==> config.mk <==
export PLATFORM = asap7
export DESIGN_NAME = spi_fsm
export DESIGN_NICKNAME = d
export VERILOG_FILES = /design/src/rtl/spi_pkg.sv /design/src/rtl/spi_bit_counter.sv /design/src/rtl/spi_fsm.sv
export SDC_FILE = /design/constraint.sdc
export NUM_CORES = 1
export LEC_CHECK = 0
export BUFFER_PORTS_ARGS = -buffer_cell BUFx3_ASAP7_75t_R
export CAP_MARGIN = 20
export CORE_UTILIZATION = 50
export CORNER = BC
export DETAILED_ROUTE_END_ITERATION = 12
export PLACE_DENSITY = 0.85
export SYNTH_ARGS = -nofsm -noshare
export SYNTH_HDL_FRONTEND = slang
export SYNTH_SLANG_ARGS = --single-unit
==> constraint.sdc <==
# times in ps, capacitances in fF
create_clock -name clk -period 225 [get_ports clk]
set_clock_uncertainty 20 [all_clocks]
set_input_delay 11.25 -clock clk [delete_from_list [all_inputs] [get_ports clk]]
set_output_delay 11.25 -clock clk [all_outputs]
set_load 2 [all_outputs]
==> src/rtl/spi_pkg.sv <==
// Shared types and sizing helpers for the SPI control FSM.
package spi_pkg;

    localparam int unsigned DefAddrBits = 7;
    localparam int unsigned DefDataBits = 8;

    typedef enum logic [2:0] {
        IDLE,
        GET_ADDR,
        GOT_ADDR,
        READ_LOAD,
        READ_SHIFT,
        WRITE_GET,
        WRITE_STORE,
        DONE
    } spi_state_e;

    // Wide enough to hold the longer of the two phases without wrapping.
    function automatic int unsigned cnt_width(input int unsigned addr_bits,
                                              input int unsigned data_bits);
        int unsigned longest;
        longest = (addr_bits + 1 > data_bits) ? addr_bits + 1 : data_bits;
        return $clog2(longest + 1);
    endfunction

endpackage

==> src/rtl/spi_bit_counter.sv <==
// Phase bit counter with synchronous clear and a terminal-count strobe against a runtime limit.
module spi_bit_counter #(
    parameter int unsigned Width = 4
) (
    input  logic             clk,
    input  logic             reset,
    input  logic             clear,
    input  logic             inc,
    input  logic [Width-1:0] limit,
    output logic             done
);

    logic [Width-1:0] count_q;

    // Fires on the increment that would reach the limit.
    assign done = inc && (count_q == limit - Width'(1));

    always_ff @(posedge clk or posedge reset) begin
        if (reset) begin
            count_q <= '0;
        end else if (clear) begin
            count_q <= '0;
        end else if (inc) begin
            count_q <= count_q + Width'(1);
        end
    end

endmodule

==> src/rtl/spi_fsm.sv <==
// SPI peripheral control FSM: sequences address, R/W and data phases of a frame.
// Optional abortFlag output enabled by defining SPI_FSM_ABORT_FLAG_EN.
module spi_fsm
    import spi_pkg::*;
#(
    parameter int unsigned addrBits = DefAddrBits,
    parameter int unsigned dataBits = DefDataBits
) (
    input  logic clk,
    input  logic reset,
    input  logic chipSelect,
    input  logic sclkPosEdge,
    input  logic sclkNegEdge,
    input  logic rwBit,
    output logic addrWe,
    output logic dmWe,
    output logic srLoad,
    output logic misoBufe
`ifdef SPI_FSM_ABORT_FLAG_EN
    ,
    output logic abortFlag
`endif
);

    localparam int unsigned CntW = cnt_width(addrBits, dataBits);
    localparam logic [CntW-1:0] AddrLimit = CntW'(addrBits + 1);
    localparam logic [CntW-1:0] DataLimit = CntW'(dataBits);

    spi_state_e state_q, state_d;

    logic            cnt_clear;
    logic            cnt_inc;
    logic            cnt_done;
    logic [CntW-1:0] cnt_limit;

    // Only the strobe that matters for the current phase is counted.
    always_comb begin
        cnt_inc   = 1'b0;
        cnt_limit = DataLimit;
        case (state_q)
            GET_ADDR: begin
                cnt_inc   = sclkPosEdge;
                cnt_limit = AddrLimit;
            end
            WRITE_GET:  cnt_inc = sclkPosEdge;
            READ_SHIFT: cnt_inc = sclkNegEdge;
            default:    cnt_inc = 1'b0;
        endcase
    end

    always_comb begin
        state_d = state_q;
        case (state_q)
            IDLE:        if (!chipSelect) state_d = GET_ADDR;
            GET_ADDR:    if (cnt_done) state_d = GOT_ADDR;
            GOT_ADDR:    state_d = rwBit ? READ_LOAD : WRITE_GET;
            READ_LOAD:   state_d = READ_SHIFT;
            READ_SHIFT:  if (cnt_done) state_d = DONE;
            WRITE_GET:   if (cnt_done) state_d = WRITE_STORE;
            WRITE_STORE: state_d = DONE;
            DONE:        state_d = DONE;
            default:     state_d = IDLE;
        endcase
        // Deasserted chip select overrides every other transition.
        if (state_q != IDLE && chipSelect) begin
            state_d = IDLE;
        end
    end

    assign cnt_clear = (state_d != state_q) || (state_q == IDLE);

    spi_bit_counter #(
        .Width (CntW)
    ) u_bit_counter (
        .clk   (clk),
        .reset (reset),
        .clear (cnt_clear),
        .inc   (cnt_inc),
        .limit (cnt_limit),
        .done  (cnt_done)
    );

    // Outputs are registered from the next state so they line up with state_q.
    always_ff @(posedge clk or posedge reset) begin
        if (reset) begin
            state_q  <= IDLE;
            addrWe   <= 1'b0;
            dmWe     <= 1'b0;
            srLoad   <= 1'b0;
            misoBufe <= 1'b0;
        end else begin
            state_q  <= state_d;
            addrWe   <= (state_d == GOT_ADDR);
            dmWe     <= (state_d == WRITE_STORE);
            srLoad   <= (state_d == READ_LOAD);
            misoBufe <= (state_d == READ_SHIFT);
        end
    end

`ifdef SPI_FSM_ABORT_FLAG_EN
    // Leaving DONE is a normal frame end, not an abort.
    always_ff @(posedge clk or posedge reset) begin
        if (reset) begin
            abortFlag <= 1'b0;
        end else begin
            abortFlag <= chipSelect && (state_q != IDLE) && (state_q != DONE);
        end
    end
`endif

endmodule

After elaboration in Yosys (flattened, before gate mapping)
Cells that the tools add are included.
{"block": "totals", "out_inout_bits": 4, "regBits": 11, "wordCells": 38, "inputBits": 6}
{"block": "op_classes", "addsub": 1, "mux": 10, "reduce_logical": 8, "n_eq_ne": 13}
{"operator": "$pmux 3 s7", "count": 1}
{"operator": "$eq 3x3->1 const B", "count": 6}
{"operator": "$mux 3", "count": 6}
{"operator": "$eq 3x2->1 const B", "count": 4}
{"operator": "$mux 4", "count": 2}
{"operator": "$add 4x1->4 const B", "count": 1}
{"operator": "$eq 4x3->1 const B", "count": 1}
{"operator": "$reduce_or 2->1", "count": 2}
{"operator": "$eq 3x1->1 const B", "count": 1}
{"operator": "$logic_not 3->1", "count": 1}
{"operator": "$ne 3x3->1", "count": 1}
{"operator": "$reduce_bool 3->1", "count": 1}
{"operator": "$logic_and 1x1->1", "count": 2}
{"operator": "$pmux 1 s2", "count": 1}
{"operator": "$reduce_bool 2->1", "count": 1}
{"operator": "$logic_or 1x1->1", "count": 1}

Depth between registers and ports, before layout
Gate-level depths: netlist of run 1.
{"block": "logic_depth", "word_depth": 10, "ltp_mapped": 6, "mapped_depth_nobuf": 5}

Modules after synthesis
A second synthesis of run 1 with hierarchy kept.
{"block": "hier_totals", "hier_cells": 74, "hier_area_um2": 10.264}
{"mod": "spi_fsm", "area_per_inst_um2": 5.949, "cells_per_inst": 44, "n_inst": 1, "seq_area_each_um2": 2.654}
{"mod": "spi_bit_counter", "area_per_inst_um2": 4.316, "cells_per_inst": 30, "n_inst": 1, "seq_area_each_um2": 1.516}

Worst setup path before layout of run 1
OpenSTA, ideal clock, no wires.
{"block": "synth_path", "kind": "register -> register", "from": "register state_q[2]", "to": "register addrWe", "setup_ps": 15.2, "required_ps": 189.8, "setup_slack_ps": 23.5, "path_stages_with_launch": 7, "arrival_ps": 166.3, "synth_period_minus_slack_ps": 201.5, "path_buffers": 1, "path_cell_list": "DFFASRHQNx1 INVx2 AND4x1 OR2x2 BUFx6f AND2x4 AND5x1"}
{"block": "synth_via", "elab_chain_len": 8, "word_cells_on_any_way": 21, "cone_classes": "eq/ne (8); mux (7); reduce/logical (6)"}
{"element": "from (decl)", "line": "spi_fsm.sv:29", "source": "spi_state_e state_q, state_d;"}
{"element": "from (signal assigned)", "line": "spi_fsm.sv:92", "source": "state_q <= state_d;"}
{"element": "$eq 3x3->1 or $eq 3x1->1 (tied branches)", "line": "spi_fsm.sv:40, spi_fsm.sv:53"}
{"element": "$reduce_or 2->1 (no source line)"}
{"element": "$pmux 1 s2", "line": "spi_fsm.sv:40", "source": "case (state_q)"}
{"element": "$logic_and 1x1->1", "line": "spi_bit_counter.sv:16", "source": "assign done = inc && (count_q == limit - Width'(1));"}
{"element": "$mux 3, on equally long branches", "line": "spi_fsm.sv:55, spi_fsm.sv:58, spi_fsm.sv:59"}
{"element": "$pmux 3 s7", "line": "spi_fsm.sv:53", "source": "case (state_q)"}
{"element": "$mux 3 *", "line": "spi_fsm.sv:65", "source": "if (state_q != IDLE && chipSelect) begin"}
{"element": "$eq 3x2->1 *", "line": "spi_fsm.sv:93", "source": "addrWe <= (state_d == GOT_ADDR);"}
{"element": "to (signal assigned)", "line": "spi_fsm.sv:93"}
{"element": "to (decl)", "line": "spi_fsm.sv:15", "source": "output logic addrWe,"}
Every way passes the cells marked *; elsewhere a longest branch is shown, timed or not.
A chain may end at the register's enable or synchronous reset.

Worst setup path in the final report of run 1
{"block": "layout_path", "from": "register state_q[0]", "to": "register addrWe"}
The elaborated chain is that of the path after synthesis.

==> flow_metrics.py, run 1 <==
metrics = {
    "status": {
        "run_status": "completed",
    },
    "yosys": {
        "ys.flop_type": "DFFASRHQNx1",
        "async_reset_ff_share_pct": 100,
        "synthTopCellsByArea": "DFFASRHQNx1 (46%), AND2x2 (5.8%), XNOR2x2 (5.3%)",
        "ys_ff_latch": 11,
        "yosysWarnings": 1,
        "synth.top_cell.area_share_pct": 46.2,
        "yosys.area.top_type": "DFFASRHQNx1",
        "synth_compound_area_share_pct": 14.2,
        "synth_comb_area_leader": "simple AND/OR/NAND/NOR gates",
        "syn_area_sq_um": 9.03,
        "synth_cell_types": 23,
        "netlist_instances": 64,
        "synth-xor-area-share_pct": 5.33,
        "synthSimpleGateAreaFrac_pct": 25.0,
        "ys_top_cells_by_count": "DFFASRHQNx1 (11), INVx1 (10), AND2x2 (6), AND3x1 (5), OA21x2 (4)",
        "synth_seq_area_share_pct": 46.2,
        "syn_avg_cell_area_sq_um": 0.141,
        "synth_fa_ha_area_share_pct": 0,
        "yosysMostFrequentCell": "DFFASRHQNx1",
    },
    "timing": {
        "hold_viol": 0,
        "post-route-period-util_pct": 91.9,
        "tightest_slew_ps": 49.8,
        "fmax_ghz": 4.84,
        "rsz0062_at_grt": "no",
        "setup_tns_ps": 0,
        "hold_slack_ps": 0.909,
        "setup_viol": 0,
        "drv_slew": 0,
        "slew_headroom_pct": 84.4,
        "finalCriticalPeriod_ps": 207,
    },
    "detailed_routing": {
        "routed_via_density": 5.07,
        "drcViolationCount": 0,
        "ant_nets": 0,
        "first_pass_iters": 3,
        "drt_iter0_drc": 6,
        "vias": 634,
        "wl_per_cell_um": 1.07,
        "wirelength_um": 134,
    },
    "cells_and_area": {
        "diodes": 0,
        "area_growth_syn_to_layout_pct": 32.1,
        "utilization_pct": 69.9,
        "drive_gt1_share_pct": 46.3,
        "fin_nets": 102,
    },
    "critical_path": {
        "rr_worst_depth": 5,
        "r2r-start": "state_q[0]$_DFF_PP0_",
        "start_kind": "flop",
        "crit_type": "reg -> reg",
        "rr_endpoint": "addrWe$_DFF_PP0_",
        "critPathCaptureType": "flop",
        "cp_max_fo": 8,
        "worstPathRequired_ps": 221,
        "cp-startpoint": "state_q[0]$_DFF_PP0_",
        "reg2reg_slack_ps": 18,
        "critical_path_arrival_ps": 202,
    },
    "clock_network": {
        "cts-resized-gates": 0,
        "cts.reportedPaths.clkPinSlew_ps": 15,
        "clockBufferDepth": 2,
        "htreeDepth": 1,
        "cts_made_buffers": 3,
        "clk_latency_ps": 30,
        "postCtsSetupBuffers": 0,
        "clock-sinks": 11,
        "cts-root-buf": "BUFx2",
        "hold_buffers": 9,
        "cts_tree": "done",
    },
    "die": {
        "initial_core_util_pct": 52.9,
        "die_area_sq_um": 39.0,
        "die_w_um": 6.25,
        "ios": 10,
        "die_h_um": 6.25,
        "rows": 15,
        "core-area_sq_um": 17.1,
    },
    "place": {
        "hpwl_um": 104,
        "place_congestion": 0.487,
        "io_buffers": 9,
    },
    "global_routing": {
        "overflow": 0,
        "first_global_vias": 560,
        "grt_max_degree": 12,
        "grt_first_pass_wirelength_um": 229,
        "grt_use_total_pct": 5.01,
    },
    "power_and_ir_drop": {
        "powerDensity_nw_per_um2": 9010,
        "max-vdd-ir-drop_v": 0.00326,
        "leakage_nw": 6.27,
    },
    "hold_path": {
        "hold_class": "in -> async",
    },
    "run": {
        "maxCapViolCount": 0,
    },
}
[sequential cells by signal (all words and copies together), names as in the netlist]
register               count
srLoad                     1
state_q                    3
u_bit_counter.count_q      4
misoBufe                   1
dmWe                       1
addrWe                     1
[critical path, cell delays in order, from the launching register on]
cell and delay [ps]:
DFFASRHQNx1 60, INVx2 17, AND3x1 22, OR2x2 24
AND2x4 18, AND5x1 30
[how the worst max path moves through the flow]
stage	endpoint	slack, ps	cells after the start
detailed placement	addrWe$_DFF_PP0_	21	5
global route	dmWe$_DFF_PP0_	14	5
finish	addrWe$_DFF_PP0_	18	5
CTS	addrWe$_DFF_PP0_	19	5
floorplan	addrWe$_DFF_PP0_	24	6
global placement	dmWe$_DFF_PP0_	25	5
[layout by cell type, fill, tap and decap left out, types with 2 or more instances in the layout]
cell | Yosys | final
AOI21x1 | 3 | 3
DFFASRHQNx1 | 11 | 11
AND3x1 | 5 | 5
AND2x2 | 6 | 6
OR3x4 | 2 | 2
OA21x2 | 4 | 4
BUFx2 | 0 | 13
INVx1 | 10 | 10
INVx2 | 2 | 2
AND5x1 | 2 | 2
AO21x1 | 3 | 3
XNOR2x2 | 3 | 3
OR3x1 | 2 | 2
BUFx3 | 1 | 10
TIEHIx1 | 1 | 11
[through the flow]
stage	setup WS (ps)	cell area, sq um	instances	power [W]
after floorplan	23.5	9.46	74	0.0000548
after global placement	24.6	11.0	112	0.0000580
after detailed placement	21.4	11.0	112	0.0000581
after CTS	18.6	11.9	125	0.000108
after global routing	13.9	11.9	125	0.000111
final	18.3	11.9	125	0.000107
[area by class of cell]
class | instances | area (sq um)
timing repair buffer | 19 | 1.53
tie | 11 | 0.481
multi-input combinational | 38 | 4.02
tap | 30 | 0.875
sequential | 11 | 4.17
fill | 91 | 5.13
clock buffer | 4 | 0.292
inverter | 12 | 0.554
[cells by family (layout without fill, tap and decap cells)]
| logic type | after synthesis | after routing |
|---|---|---|
| AND/OR/NAND/NOR | 23 | 23 |
| AO/OA/AOI/OAI | 12 | 12 |
| flip-flops | 11 | 11 |
| buffers and inverters | 14 | 35 |
| other | 1 | 11 |
| XOR/XNOR | 3 | 3 |
[layer usage]
metal | routed length [um] | global-route usage (%) | vias up | part of all wire, %
M1 | - | - | 260 | -
M2 | 55 | 10.5 | 342 | 41
M3 | 60 | 9.04 | 26 | 45
M4 | 10 | 2.09 | 6 | 7.5
M5 | 7 | 3.33 | 0 | 5.2
M6 | 0 | 0 | 0 | 0
M7 | 0 | 0 | - | 0
[power breakdown]
group / switching (W) / total (W) / internal, W
Clock: 0.0000242 / 0.0000478 / 0.0000236
Combinational: 0.00000853 / 0.0000162 / 0.00000764
Sequential: 0.00000116 / 0.0000435 / 0.0000424
Total: 0.0000339 / 0.000107 / 0.0000736
No activity file was read; power rests on OpenSTA's default activity.
==> inputs of run 2 (changes only) <==
==> constraint.sdc (replaced) <==
# times in ps, capacitances in fF
create_clock -name clk -period 243 [get_ports clk]
set_clock_uncertainty 20 [all_clocks]
set_input_delay 12.15 -clock clk [delete_from_list [all_inputs] [get_ports clk]]
set_output_delay 12.15 -clock clk [all_outputs]
set_load 2 [all_outputs]
==> flow_metrics.py, run 2 (synthesis gave the netlist of run 1 again) <==
metrics = {
    "status": {
        "run_status": "completed",
    },
    "clock_network": {
        "clock-sinks": 11,
        "cts-root-buf": "BUFx2",
        "cts.reportedPaths.clkPinSlew_ps": 15,
        "cts_tree": "done",
        "hold_buffers": 9,
        "htreeDepth": 1,
        "cts_made_buffers": 3,
        "cts-resized-gates": 0,
        "clockBufferDepth": 2,
        "postCtsSetupBuffers": 0,
        "clk_latency_ps": 30,
    },
    "timing": {
        "setup_tns_ps": 0,
        "slew_headroom_pct": 83.9,
        "fmax_ghz": 4.79,
        "setup_viol": 0,
        "drv_slew": 0,
        "rsz0062_at_grt": "no",
        "tightest_slew_ps": 51.6,
        "hold_viol": 0,
        "post-route-period-util_pct": 85.9,
        "finalCriticalPeriod_ps": 209,
    },
    "cells_and_area": {
        "largestRegisters": "u_bit_counter.count_q: 4 flops, state_q: 3 flops",
        "largest_register_ffs": 4,
        "fin_nets": 101,
        "fin_area_sq_um": 11.8,
        "final_cell_mix": "BUFx2 (13), DFFASRHQNx1 (11), TIEHIx1 (11), INVx1 (10), BUFx3 (9)",
        "area_growth_syn_to_layout_pct": 31.2,
        "diodes": 0,
        "final_common_cell": "BUFx2",
        "drive_gt1_share_pct": 45.7,
        "largest_register": "u_bit_counter.count_q",
    },
    "power_and_ir_drop": {
        "powerDensity_nw_per_um2": 8440,
        "max-vdd-ir-drop_v": 0.00269,
        "leakage_nw": 6.12,
    },
    "die": {
        "initial_core_util_pct": 52.9,
        "core-area_sq_um": 17.1,
        "die_h_um": 6.25,
        "rows": 15,
        "die_area_sq_um": 39.0,
        "ios": 10,
        "die_w_um": 6.25,
    },
    "detailed_routing": {
        "first_pass_iters": 2,
        "drt_iter0_drc": 3,
        "wirelength_um": 140,
        "routed_via_density": 5.19,
        "wl_per_cell_um": 1.13,
        "vias": 644,
        "drcViolationCount": 0,
        "ant_nets": 0,
    },
    "global_routing": {
        "grt_use_total_pct": 4.99,
        "grt_max_degree": 12,
        "grt_first_pass_wirelength_um": 231,
        "first_global_vias": 585,
        "overflow": 0,
    },
    "critical_path": {
        "rr_worst_depth": 5,
        "r2r-start": "state_q[2]$_DFF_PP0_",
        "critPathCaptureType": "flop",
        "worstPathRequired_ps": 240,
        "critical_path_arrival_ps": 206,
        "cp_max_fo": 7,
        "reg2reg_slack_ps": 34,
        "crit_type": "reg -> reg",
        "start_kind": "flop",
        "rr_endpoint": "dmWe$_DFF_PP0_",
    },
    "hold_path": {
        "hold_class": "in -> async",
    },
    "place": {
        "hpwl_um": 107,
        "io_buffers": 9,
        "place_congestion": 0.467,
        "postPlaceCellArea_sq_um": 10.9,
    },
    "run": {
        "maxCapViolCount": 0,
    },
}
==> run 2: critical path, stage by stage, from the launching register on <==
cell	delay, ps
DFFASRHQNx1	59
INVx2	16
AND4x1	26
OR2x2	26
AND2x4	18
AND5x1	30
==> run 2: per-stage QoR <==
stage | hold slack [ps] | std cells | utilization [%] | setup slack [ps] | total power [W]
2_1_floorplan | -13.8 | 74 | - | 41.5 | 0.0000508
3_3_place_gp | 1.10 | 111 | 63.8 | 38.4 | 0.0000537
3_5_place_dp | 1.44 | 111 | 63.8 | 37.4 | 0.0000537
4_1_cts | 0.916 | 124 | 69.4 | 35.9 | 0.000101
5_1_grt | 2.99 | 124 | 69.4 | 30.8 | 0.000103
6_report | 1.07 | 124 | 69.4 | 34.3 | 0.0000999
==> run 2: metal layers <==
metal	track usage, %	vias up	part of all wire, %	wire (um)
M1	-	258	-	-
M2	10.1	350	38	53
M3	9.92	31	48	67
M4	2.09	5	9.3	13
M5	2.49	0	4.3	6
M6	0	0	0	0
M7	0	-	0	0
==> run 2: how the worst max path moves through the flow <==
stage	start	end	slack, ps	depth (start not counted)
floorplan	state_q[2]$_DFF_PP0_	addrWe$_DFF_PP0_	42	6
global placement	state_q[2]$_DFF_PP0_	dmWe$_DFF_PP0_	38	5
detailed placement	state_q[2]$_DFF_PP0_	dmWe$_DFF_PP0_	37	5
CTS	state_q[2]$_DFF_PP0_	dmWe$_DFF_PP0_	36	5
global route	state_q[2]$_DFF_PP0_	addrWe$_DFF_PP0_	31	5
finish	state_q[2]$_DFF_PP0_	dmWe$_DFF_PP0_	34	5
==> run 2: where the power goes <==
part	internal, W	switching, W	total, W
clock network	0.0000218	0.0000228	0.0000447
registers	0.0000392	0.00000110	0.0000403
logic	0.00000707	0.00000788	0.0000150
==> run 2: area by class of cell <==
type	instances	area (sq um)
tie cells	11	0.481
repair buffers	18	1.44
inverters	12	0.554
multi-input cells	38	4.02
clock buffers	4	0.292
well taps	30	0.875
flip-flops and latches	11	4.17
fillers	101	5.22
==> inputs of run 3 (changes only) <==
--- a/config.mk
+++ b/config.mk
@@ -5,12 +5,13 @@
 export SDC_FILE = /design/constraint.sdc
 export NUM_CORES = 1
 export LEC_CHECK = 0
-export BUFFER_PORTS_ARGS = -buffer_cell BUFx3_ASAP7_75t_R
 export CAP_MARGIN = 20
-export CORE_UTILIZATION = 50
+export CORE_UTILIZATION = 45
 export CORNER = BC
 export DETAILED_ROUTE_END_ITERATION = 12
-export PLACE_DENSITY = 0.85
+export DONT_BUFFER_PORTS = 1
+export MAX_ROUTING_LAYER = M5
+export PLACE_DENSITY = 0.74
 export SYNTH_ARGS = -nofsm -noshare
 export SYNTH_HDL_FRONTEND = slang
 export SYNTH_SLANG_ARGS = --single-unit
==> flow_metrics.py, run 3 (synthesis gave the netlist of run 1 again) <==
metrics = {
    "status": {
        "run_status": "completed",
    },
    "detailed_routing": {
        "m2_length_um": 54,
        "first_pass_iters": 2,
        "wl_m4_um": 10,
        "vias": 615,
        "ant_nets": 0,
        "wirelength_um": 138,
        "wl_per_cell_um": 1.14,
        "drcViolationCount": 0,
        "dr_wl_m3_um": 66,
        "drt_iter0_drc": 1,
        "routed_via_density": 5.08,
    },
    "clock_network": {
        "clockBufferDepth": 2,
        "cts-resized-gates": 0,
        "clk_latency_ps": 30,
        "cts.reportedPaths.clkPinSlew_ps": 15,
        "clock-sinks": 11,
        "cts-root-buf": "BUFx2",
        "htreeDepth": 1,
        "cts_tree": "done",
        "cts_made_buffers": 3,
    },
    "cells_and_area": {
        "num-fill-cells": 118,
        "final_cells": 121,
        "diodes": 0,
        "largest_register": "u_bit_counter.count_q",
        "drive_gt1_share_pct": 42.7,
        "fin_nets": 96,
        "largestRegisters": "u_bit_counter.count_q: 4 flops, state_q: 3 flops",
        "register_area_sq_um": 4.17,
        "final_common_cell": "BUFx2",
        "area_growth_syn_to_layout_pct": 26.3,
        "multi_input_area_sq_um": 4.02,
        "final_cell_mix": "BUFx2 (17), DFFASRHQNx1 (11), TIEHIx1 (11), INVx1 (10), AND2x2 (6)",
        "utilization_pct": 59.6,
        "largest_register_ffs": 4,
    },
    "critical_path": {
        "worstPathRequired_ps": 239,
        "critPathCaptureType": "flop",
        "critical_path_arrival_ps": 206,
        "rr_endpoint": "addrWe$_DFF_PP0_",
        "r2r-start": "state_q[2]$_DFF_PP0_",
        "cp_max_fo": 7,
        "reg2reg_slack_ps": 32,
        "start_kind": "flop",
        "crit_type": "reg -> reg",
        "rr_worst_depth": 5,
    },
    "timing": {
        "drv_slew": 0,
        "setup_tns_ps": 0,
        "hold_viol": 0,
        "tightest_slew_ps": 49.0,
        "setup_viol": 0,
        "fmax_ghz": 4.75,
        "finalCriticalPeriod_ps": 211,
        "rsz0062_at_grt": "no",
        "post-route-period-util_pct": 86.7,
        "slew_headroom_pct": 84.7,
    },
    "die": {
        "die_area_sq_um": 42.0,
        "ios": 10,
        "rows": 16,
        "die_w_um": 6.48,
        "initial_core_util_pct": 47.2,
        "die_h_um": 6.48,
        "core-area_sq_um": 19.1,
    },
    "power_and_ir_drop": {
        "powerDensity_nw_per_um2": 8590,
        "p_int_w": 0.0000669,
        "p_clk_share_pct": 45.2,
        "power_frac_seq_pct": 41.1,
        "leakage_nw": 5.58,
        "p_sw_w": 0.0000311,
        "combPwrFrac_pct": 13.7,
        "max-vdd-ir-drop_v": 0.00229,
        "swShare_pct": 31.7,
    },
    "global_routing": {
        "grt_max_degree": 12,
        "grt_first_pass_wirelength_um": 245,
        "overflow": 0,
        "first_global_vias": 583,
        "grt_use_total_pct": 6.13,
    },
    "run": {
        "maxCapViolCount": 0,
    },
    "hold_path": {
        "hold_class": "in -> async",
    },
    "place": {
        "io_buffers": 0,
        "place_congestion": 0.507,
        "place_inst": 104,
        "hpwl_um": 104,
    },
}
## run 3: cell types whose count changed in the layout (fill, tap and decap cells not counted)
cell,change
BUFx2,+4
BUFx3,-9
## run 3: worst max path at each step
stage | start | end | slack [ps] | cells after the start
after floorplan | state_q[2]$_DFF_PP0_ | addrWe$_DFF_PP0_ | 42 | 6
after global placement | state_q[2]$_DFF_PP0_ | dmWe$_DFF_PP0_ | 38 | 5
after detailed placement | state_q[2]$_DFF_PP0_ | addrWe$_DFF_PP0_ | 36 | 5
after CTS | state_q[2]$_DFF_PP0_ | addrWe$_DFF_PP0_ | 34 | 5
after global routing | state_q[2]$_DFF_PP0_ | addrWe$_DFF_PP0_ | 28 | 5
final | state_q[2]$_DFF_PP0_ | addrWe$_DFF_PP0_ | 32 | 5
## run 3: cell type report
cell class | instances | area share (%)
multi-input cells | 38 | 35.3
tie cells | 11 | 4.22
repair buffers | 13 | 8.31
well taps | 32 | 8.18
clock buffers | 4 | 2.56
inverters | 12 | 4.86
flip-flops and latches | 11 | 36.6
## run 3: critical path, stage by stage (launching register included)
cell and delay (ps):
DFFASRHQNx1 59, INVx2 17, AND4x1 26, OR2x2 26
AND2x4 18, AND5x1 30
## run 3: layer usage
metal / GRT usage [%] / vias up / part of all wire, %
M6: - / 0 / 0
M4: 1.50 / 9 / 7.2
M1: - / 248 / -
M2: 9.17 / 329 / 39
M5: 3.48 / 0 / 5.1
M3: 9.11 / 29 / 48
M7: - / - / 0
## run 3: power groups by stage
stage	Sequential, W	Combinational [W]	Clock, W
floorplan	0.0000412	0.00000953	0
global placement	0.0000413	0.00000923	0
detailed placement	0.0000413	0.00000919	0
CTS	0.0000403	0.0000133	0.0000446
global route	0.0000403	0.0000141	0.0000482
finish	0.0000403	0.0000134	0.0000443
## run 3: timing repair
action | CTS | global route
endpoints found under the hold margin | 22 | 0
setup buffers | 0 | 0
hold buffers | 13 | 0
## run 3: stage by stage
| step | cell area, sq um | power (W) | hold slack (ps) | setup slack (ps) |
|---|---|---|---|---|
| 2_1_floorplan | 9.46 | 0.0000508 | -13.8 | 41.5 |
| 3_3_place_gp | 10.2 | 0.0000505 | -13.5 | 37.5 |
| 3_5_place_dp | 10.2 | 0.0000505 | -13.4 | 36.2 |
| 4_1_cts | 11.4 | 0.0000983 | 2.52 | 33.6 |
| 5_1_grt | 11.4 | 0.000103 | 3.22 | 27.8 |
| 6_report | 11.4 | 0.0000980 | 2.29 | 32.4 |
